==> src/rtl/dino_input_pkg.sv <==
// Shared encodings and widths for the button input path (debounce channels and top).
package dino_input_pkg;

  typedef enum logic [1:0] {
    ST_RELEASED        = 2'd0,
    ST_PRESS_PENDING   = 2'd1,
    ST_PRESSED         = 2'd2,
    ST_RELEASE_PENDING = 2'd3
  } state_t;

  localparam int CNT_W  = 4;
  localparam int RCNT_W = 8;

  localparam int BTN_START = 0;
  localparam int BTN_UP    = 1;
  localparam int BTN_DOWN  = 2;

endpackage

==> src/rtl/debounce_channel.sv <==
// One button: two-flop synchroniser followed by a tick-counted debounce FSM.
// Define BUTTON_AUTOREPEAT_EN to add periodic press pulses while the button is held.
module debounce_channel
  import dino_input_pkg::*;
#(
  parameter int DEBOUNCE_TICKS = 3,
  parameter int REPEAT_TICKS   = 12
) (
  input  logic clk,
  input  logic rst,
  input  logic tick,
  input  logic btn,
  output logic level,
  output logic press_pulse,
  output logic release_pulse
);

  if (DEBOUNCE_TICKS < 1 || DEBOUNCE_TICKS > 15 || REPEAT_TICKS < 1 || REPEAT_TICKS > 255) begin : g_bad_cfg
    $error("debounce_channel: DEBOUNCE_TICKS or REPEAT_TICKS out of range");
  end

  localparam logic [CNT_W-1:0] CNT_LOAD = CNT_W'(DEBOUNCE_TICKS - 1);

  logic                meta;
  logic                sync;
  state_t              state;
  logic [CNT_W-1:0]    cnt;
`ifdef BUTTON_AUTOREPEAT_EN
  localparam logic [RCNT_W-1:0] RCNT_LOAD = RCNT_W'(REPEAT_TICKS - 1);
  logic [RCNT_W-1:0]   rcnt;
`endif

  always_ff @(posedge clk) begin
    if (rst) begin
      meta <= 1'b0;
      sync <= 1'b0;
    end else begin
      meta <= btn;
      sync <= meta;
    end
  end

  // An input change that disagrees with the pending direction aborts before any tick is counted.
  always_ff @(posedge clk) begin
    if (rst) begin
      state         <= ST_RELEASED;
      cnt           <= '0;
      level         <= 1'b0;
      press_pulse   <= 1'b0;
      release_pulse <= 1'b0;
`ifdef BUTTON_AUTOREPEAT_EN
      rcnt          <= '0;
`endif
    end else begin
      press_pulse   <= 1'b0;
      release_pulse <= 1'b0;
      case (state)
        ST_RELEASED: begin
          if (sync) begin
            state <= ST_PRESS_PENDING;
            cnt   <= CNT_LOAD;
          end
        end
        ST_PRESS_PENDING: begin
          if (!sync) begin
            state <= ST_RELEASED;
            cnt   <= '0;
          end else if (tick) begin
            if (cnt == '0) begin
              state       <= ST_PRESSED;
              level       <= 1'b1;
              press_pulse <= 1'b1;
`ifdef BUTTON_AUTOREPEAT_EN
              rcnt        <= RCNT_LOAD;
`endif
            end else begin
              cnt <= cnt - CNT_W'(1);
            end
          end
        end
        ST_PRESSED: begin
          if (!sync) begin
            state <= ST_RELEASE_PENDING;
            cnt   <= CNT_LOAD;
          end
`ifdef BUTTON_AUTOREPEAT_EN
          if (tick) begin
            if (rcnt == '0) begin
              press_pulse <= 1'b1;
              rcnt        <= RCNT_LOAD;
            end else begin
              rcnt <= rcnt - RCNT_W'(1);
            end
          end
`endif
        end
        ST_RELEASE_PENDING: begin
          if (sync) begin
            state <= ST_PRESSED;
          end else if (tick) begin
            if (cnt == '0) begin
              state         <= ST_RELEASED;
              level         <= 1'b0;
              release_pulse <= 1'b1;
            end else begin
              cnt <= cnt - CNT_W'(1);
            end
          end
        end
        default: state <= ST_RELEASED;
      endcase
    end
  end

endmodule

==> src/rtl/button_debouncer.sv <==
// Debounces NUM_BUTTONS raw push-buttons (start/up/down) using the line-group tick.
// Auto-repeat press pulses are enabled by defining BUTTON_AUTOREPEAT_EN.
module button_debouncer
  import dino_input_pkg::*;
#(
  parameter int NUM_BUTTONS    = 3,
  parameter int DEBOUNCE_TICKS = 3,
  parameter int REPEAT_TICKS   = 12
) (
  input  logic                   clk,
  input  logic                   rst,
  input  logic                   i_tick,
  input  logic [NUM_BUTTONS-1:0] i_btn_raw,
  output logic [NUM_BUTTONS-1:0] o_btn_level,
  output logic [NUM_BUTTONS-1:0] o_btn_press,
  output logic [NUM_BUTTONS-1:0] o_btn_release
);

  for (genvar i = 0; i < NUM_BUTTONS; i++) begin : g_chan
    debounce_channel #(
      .DEBOUNCE_TICKS(DEBOUNCE_TICKS),
      .REPEAT_TICKS  (REPEAT_TICKS)
    ) u_chan (
      .clk          (clk),
      .rst          (rst),
      .tick         (i_tick),
      .btn          (i_btn_raw[i]),
      .level        (o_btn_level[i]),
      .press_pulse  (o_btn_press[i]),
      .release_pulse(o_btn_release[i])
    );
  end

endmodule

==> config.mk <==
export PLATFORM = asap7
export DESIGN_NAME = button_debouncer
export DESIGN_NICKNAME = d
export VERILOG_FILES = /design/src/rtl/dino_input_pkg.sv /design/src/rtl/debounce_channel.sv /design/src/rtl/button_debouncer.sv
export SDC_FILE = /design/constraint.sdc
export NUM_CORES = 1
export LEC_CHECK = 0
export BUFFER_PORTS_ARGS = -buffer_cell BUFx2_ASAP7_75t_R
export CAP_MARGIN = 5
export CORE_ASPECT_RATIO = 0.6
export CORE_MARGIN = 0.5
export CORE_UTILIZATION = 56
export CORNER = TC
export DETAILED_ROUTE_END_ITERATION = 16
export HOLD_SLACK_MARGIN = 3.0
export PLACE_DENSITY = 0.75
export SLEW_MARGIN = 20
export SYNTH_ARGS = -nofsm -noshare
export SYNTH_HDL_FRONTEND = slang
export SYNTH_SLANG_ARGS = --single-unit
==> constraint.sdc <==
# times in ps, capacitances in fF
create_clock -name clk -period 400 [get_ports clk]
set_input_delay 40 -clock clk [delete_from_list [all_inputs] [get_ports clk]]
set_output_delay 40 -clock clk [all_outputs]
set_load 3 [all_outputs]
==> results of run 1 <==
-- routing by layer --
metal / wire, um / vias up / GRT usage [%]
M7: 0 / - / 0
M6: 0 / 0 / 0
M5: 8 / 0 / 2.850
M4: 31 / 15 / 3.219
M3: 166 / 72 / 14.65
M2: 152 / 835 / 19.99
M1: - / 652 / -
-- layout make-up --
class / instances / area, um^2
clock buffer: 8 / 0.8019
fill: 217 / 15.09
inverter: 26 / 1.137
multi-input combinational: 115 / 12.52
sequential: 33 / 9.623
tap: 36 / 1.050
timing repair buffer: 17 / 1.239
-- worst max-delay path: cells and delay by family (launching register included) --
| family | cells | cell delay, ps |
|---|---|---|
| flip-flops | 1 | 86 |
| AND/OR/NAND/NOR | 2 | 78 |
| AO/OA/AOI/OAI | 2 | 51 |
-- kinds of logic (layout without fill, tap and decap cells) --
group | after synthesis | count (layout) | synth area share (%)
xor gates and xnor gates | 4 | 4 | 2.635
DFF | 33 | 33 | 38.64
AOI/OAI and AO/OA | 44 | 44 | 19.50
and+or+nand+nor | 67 | 67 | 28.16
buffers and inverters | 44 | 51 | 11.07
-- worst paths after layout --
kind / slack (ps) / startpoint / end
setup / recovery: 169 / g_chan[0].u_chan.state[1] / g_chan[0].u_chan.cnt[2]
hold reg to reg: 43 / g_chan[2].u_chan.meta / g_chan[2].u_chan.sync
hold / removal: 14 / rst / g_chan[0].u_chan.cnt[2]
setup reg to reg: 169 / g_chan[0].u_chan.state[1] / g_chan[0].u_chan.cnt[2]
-- flip-flops by register name, summed over array words and instances, names as in the netlist --
name                         flops
g_chan.u_chan.cnt               12
g_chan.u_chan.state              6
g_chan.u_chan.level              3
g_chan.u_chan.meta               3
g_chan.u_chan.press_pulse        3
g_chan.u_chan.release_pulse      3
g_chan.u_chan.sync               3
-- where the power goes --
| group | total [W] | internal [W] | switching, W |
|---|---|---|---|
| registers | 0.000105 | 0.000101 | 0.00000405 |
| logic | 0.0000250 | 0.0000121 | 0.0000129 |
| clock network | 0.0000655 | 0.0000322 | 0.0000333 |
| total | 0.000196 | 0.000145 | 0.0000503 |
-- per-stage QoR --
step / util, % / instances / cell area [um^2] / power, W / worst slack, ps
CTS: 63.43 / 234 / 26.30 / 0.0001959 / 170.8
finish: 63.61 / 235 / 26.38 / 0.0001956 / 169.0
detailed placement: 61.15 / 224 / 25.35 / 0.0001339 / 140.5
global route: 63.61 / 235 / 26.38 / 0.0002003 / 164.2
floorplan: - / 192 / 24.90 / 0.0001321 / 195.1
global placement: 61.15 / 224 / 25.35 / 0.0001333 / 140.7
-- cell usage in the layout, fill, tap and decap left out, drive strengths merged --
master	Yosys	final
OR4	3	3
NAND2	6	6
OA211	6	6
AOI221	1	1
NOR2	15	15
DFFHQN	33	33
OR3	5	5
AND4	7	7
AO21	13	13
NOR3	1	1
OAI21	2	2
OR5	1	1
AOI21	6	6
INV	26	26
AND2	10	10
AOI211	2	2
OR2	3	3
XOR2	3	3
AND3	12	12
XNOR2	1	1
AND5	4	4
AO221	2	2
BUF	18	25
OA21	12	12
==> run metrics, run 1 <==
fin crit period 231.0 ps; DRC Markers 0; vias in the first global route 1388; count of pins over their slew limit 0; clock latency on the worst-skew pair 52 ps; Leak Pwr 23.18 nW; CP Class flop to flop; post-DR vias/cell 6.698; Overflow after GRT 0; crit start category flop; worst path required time 438 ps; H-tree levels 2; final setup fails 0; fin crit share slightly below 60%; number of buffers created by CTS 5; share of cells above drive strength 1 33.17%; root buffer cell BUFx2; Detailed Place HPWL 259.6 um; top cells by area, synth DFFHQNx1, NOR2x1, OA21x2, AO21x1, INVx1; number of nets with antenna violations after routing 0; CP Capture Type flop; Critical Path, Cell by Cell NOR2x1, AO21x1, OR4x1, AOI21x1; GPL Wtd Cong 0.5034; register area share after synthesis 38.64%; slowest CP cell DFFHQNx1; final antenna diode count 0; most instantiated library cell after synthesis DFFHQNx1; CTS resizes 0; maximum vdd ir drop about 0.0021 V; final hold vios 0; Die Ht 6.165 um; largest net degree at the start of global routing 24; post-CTS setup buffer count 0; Primary FF master, synth DFFHQNx1; outcome complete, no violations; Pre-Repair DR Iteration Count 4; MaxCap Viol Count 0; hold path depth 2; CP max stage delay 86 ps; worst relative slew slack 54.12%; Distinct cells, synth 32; fmax 4.329 GHz; Worst Path Max Fanout 8; worst path arrival time between 200 and 300 ps; Hold Crit Class primary input to flop; DR iter-0 viols 37; Vias roughly 1600; Starting Density 60.06%; Num Clock Sinks 33; CTS tree built; count of hold buffers inserted by post-cts repair 2; Yosys top cell by area DFFHQNx1; chip width just under 10 um; Fin Setup TNS 0 ps; row cnt 18; synthesized area per cell 0.1297 um^2; Area growth syn-to-layout 5.912%; synthesized net count 198; CTS clk-pin slew, worst paths 33 ps; Tightest Pin Transition roughly 150 ps; clk buf depth 2; drt total wl 358 um; Final nets a little over 200; PwrDens between 7000 and 8000 mW/mm^2; Syn Inst Count between 150 and 200; clk_skew 5.208 ps; first-pass GRT wire length 588 um; die area approximately 59 um^2; port bufs 14; Seq cells post-synth 33; total global routing track utilization just over 8%; Core ar. between 40 and 50 um^2; Post-synth top cells DFFHQNx1, INVx1, NOR2x1, AO21x1, BUFx2; hold_ws 13.54 ps; I/O pin total 15; ys async rst share 0%; post-synth top area share 38.64%; Cell Area, Synth roughly 25 um^2; Synth Warn # 1; DR WL/cell ~1.5 um; unrepaired setup endpoints after global routing no; reg2reg path depth 4
(Power assumes the default switching activity.)
==> inputs of run 2 (changes only) <==
Clock period 400 ps to 220 ps, I/O delays scaled along.
==> run 2 against run 1 <==
Clock skew decreased by 0.43 ps. First-iteration DRC count unchanged. Flip-flop and latch count unchanged. Die area unchanged. Clock power increased by 42%. Combinational power increased by 120%. Hold slack got worse by 4.8 ps. Critical path depth unchanged. Global-route usage increased by 0.43 points. Via count increased by 5.7%. Non-clock buffer count increased by 17. Critical path type unchanged. Critical endpoint is now g_chan[2].u_chan.cnt[2].
==> run metrics, run 2 (same netlist as run 1, synthesis figures left out) <==
slowest CP cell DFFHQNx1; chip width 9.609 um (unchanged); Detailed Place HPWL 270.6 um (+4.2%); Overflow after GRT 0 (unchanged); DR iter-0 viols 37 (unchanged); Clk pwr share 27.7% (-5.8 points); Starting Density 60.06% (unchanged); number of flip-flops under the largest register name 12 (unchanged); post-DR vias/cell 6.629 (-1.0%); CP Launch Point g_chan[2].u_chan.state[1]; Area growth syn-to-layout 11.01%; clock latency on the worst-skew pair 51 ps (about the same); Worst Path Max Fanout 7 (-1); fin crit share 94.80% (+37 points); Internal 0.0002467 W (+70%); Largest regs g_chan.u_chan.cnt (12), g_chan.u_chan.state (6); final setup fails 0 (unchanged); Vias 1664 (+5.7%); CP Class flop to flop; CP max stage delay 78 ps (-8 ps); fin crit period 208.6 ps (-22.44 ps); DR WL/cell 1.454 um (-4.5%); clk buf depth 2 (unchanged); crit start category flop; first-pass GRT wire length 633 um (+7.7%); Leak Pwr 25.45 nW (+9.8%); final antenna diode count 0 (unchanged); drt total wl 365 um (+2.0%); Final nets 221 (+8.3%); final setup margin 11.44 ps (-157.6 ps); Hold Crit Class primary input to flop; Tightest Pin Transition 77.99 ps (-68.83 ps); vias in the first global route 1514 (+9.1%); CTS clk-pin slew, worst paths 30 ps (-3 ps); most frequent cells in the layout DFFHQNx1, INVx1, BUFx2; Num Clock Sinks 33 (unchanged); largest net degree at the start of global routing 14 (-42%); Die Ht 6.165 um (unchanged); number of buffers created by CTS 5 (unchanged); total global routing track utilization 8.667% (+0.43 points); Fin Setup TNS 0 ps (unchanged); count of pins over their slew limit 0 (unchanged); MaxCap Viol Count 0 (unchanged); final hold vios 0 (unchanged); worst r2r src g_chan[2].u_chan.state[1]; CP Capture Type flop; worst path required time 256 ps (-182 ps); GPL Wtd Cong 0.4952 (-1.6%); number of fill cells in the layout 220 (+1.4%); Biggest register g_chan.u_chan.cnt; unrepaired setup endpoints after global routing no; die area 59.24 um^2 (unchanged); DRC Markers 0 (unchanged); row cnt 18 (unchanged); fmax 4.795 GHz (+11%); share of cells above drive strength 1 38.60% (+5.4 points); H-tree levels 2 (unchanged); combinational share of power 16.1% (+3.3 points); worst relative slew slack 75.63% (+22 points); Flop pwr share 56.3% (+2.6 points); outcome complete, no violations; port bufs 14 (unchanged); post-place setup slack 13.96 ps (-126.5 ps); clk_skew 4.778 ps (-0.4301 ps); Critical Path, Cell by Cell XNOR2x2, OR3x1, AO21x1, AOI21x1; worst path arrival time 245 ps (-25 ps); CTS tree built; hold_ws 8.758 ps (-4.783 ps); I/O pin total 15 (unchanged); maximum vdd ir drop 0.003354 V (+60%); root buffer cell BUFx2; sw frac 26.45% (+0.74 points); hold path start rst; Core ar. 41.47 um^2 (unchanged); Pre-Repair DR Iteration Count 4 (unchanged); PwrDens 12130 mW/mm^2 (+64%); leading cell type in the layout, fill and taps excluded DFFHQNx1; switching power 0.00008871 W (+76%); number of nets with antenna violations after routing 0 (unchanged)
[run 2: cell count changes in the layout (fill, tap and decap cells not counted), sizes merged]
cell,change
BUF,+16
[run 2: routing by layer]
| metal | global-route usage (%) | vias up | wire (um) |
|---|---|---|---|
| M7 | 0 | - | 0 |
| M6 | 0 | 0 | 0 |
| M5 | 2.613 | 0 | 7 |
| M4 | 3.147 | 13 | 28 |
| M3 | 16.93 | 74 | 173 |
| M2 | 19.84 | 892 | 156 |
| M1 | - | 685 | - |
[run 2: critical path: cells and delay by family (launching register included)]
family	cells	cell delay [ps]
flip-flops	1	78
XOR/XNOR	1	49
AO/OA/AOI/OAI	2	35
AND/OR/NAND/NOR	1	30
[run 2: worst paths after layout]
kind | slack, ps | cells after the start | end
max | 11 | 4 | g_chan[2].u_chan.cnt[2]
min | 9 | 3 | g_chan[0].u_chan.cnt[2]
max reg2reg | 11 | 4 | g_chan[2].u_chan.cnt[2]
min reg2reg | 49 | 1 | g_chan[1].u_chan.sync
[run 2: final cells by class]
cell class	instances	area, um^2	area share [%]
clock buffer	7	0.5540	2.004
tap	36	1.050	3.797
inverter	26	1.137	4.114
multi-input combinational	115	12.54	45.36
sequential	33	9.623	34.81
timing repair buffer	34	2.741	9.916
[run 2: power groups by stage]
stage | registers, W | clock network [W] | logic (W)
after floorplan | 0.000196 | 0 | 0.0000439
after global placement | 0.000196 | 0 | 0.0000513
after detailed placement | 0.000196 | 0 | 0.0000520
after CTS | 0.000189 | 0.0000940 | 0.0000535
after global routing | 0.000189 | 0.0000992 | 0.0000564
final | 0.000189 | 0.0000928 | 0.0000539
[run 2: what timing repair did]
| item | 4_1_cts | 5_1_grt |
|---|---|---|
| hold buffers | 5 | 1 |
| setup endpoints to repair | 0 | 1 |
| endpoints found under the hold margin | 3 | 1 |
| resized for setup | 0 | 1 |
| setup buffers | 0 | 0 |
[run 2: per-stage QoR]
step                      area [um^2]  utilization (%)   power, W  cells
after global placement          26.64            64.24  0.0002476    238
final                           27.64            66.67  0.0003354    251
after global routing            27.64            66.67  0.0003448    251
after CTS                       27.56            66.46  0.0003363    250
after detailed placement        26.64            64.24  0.0002484    238
after floorplan                 24.90                -  0.0002401    192
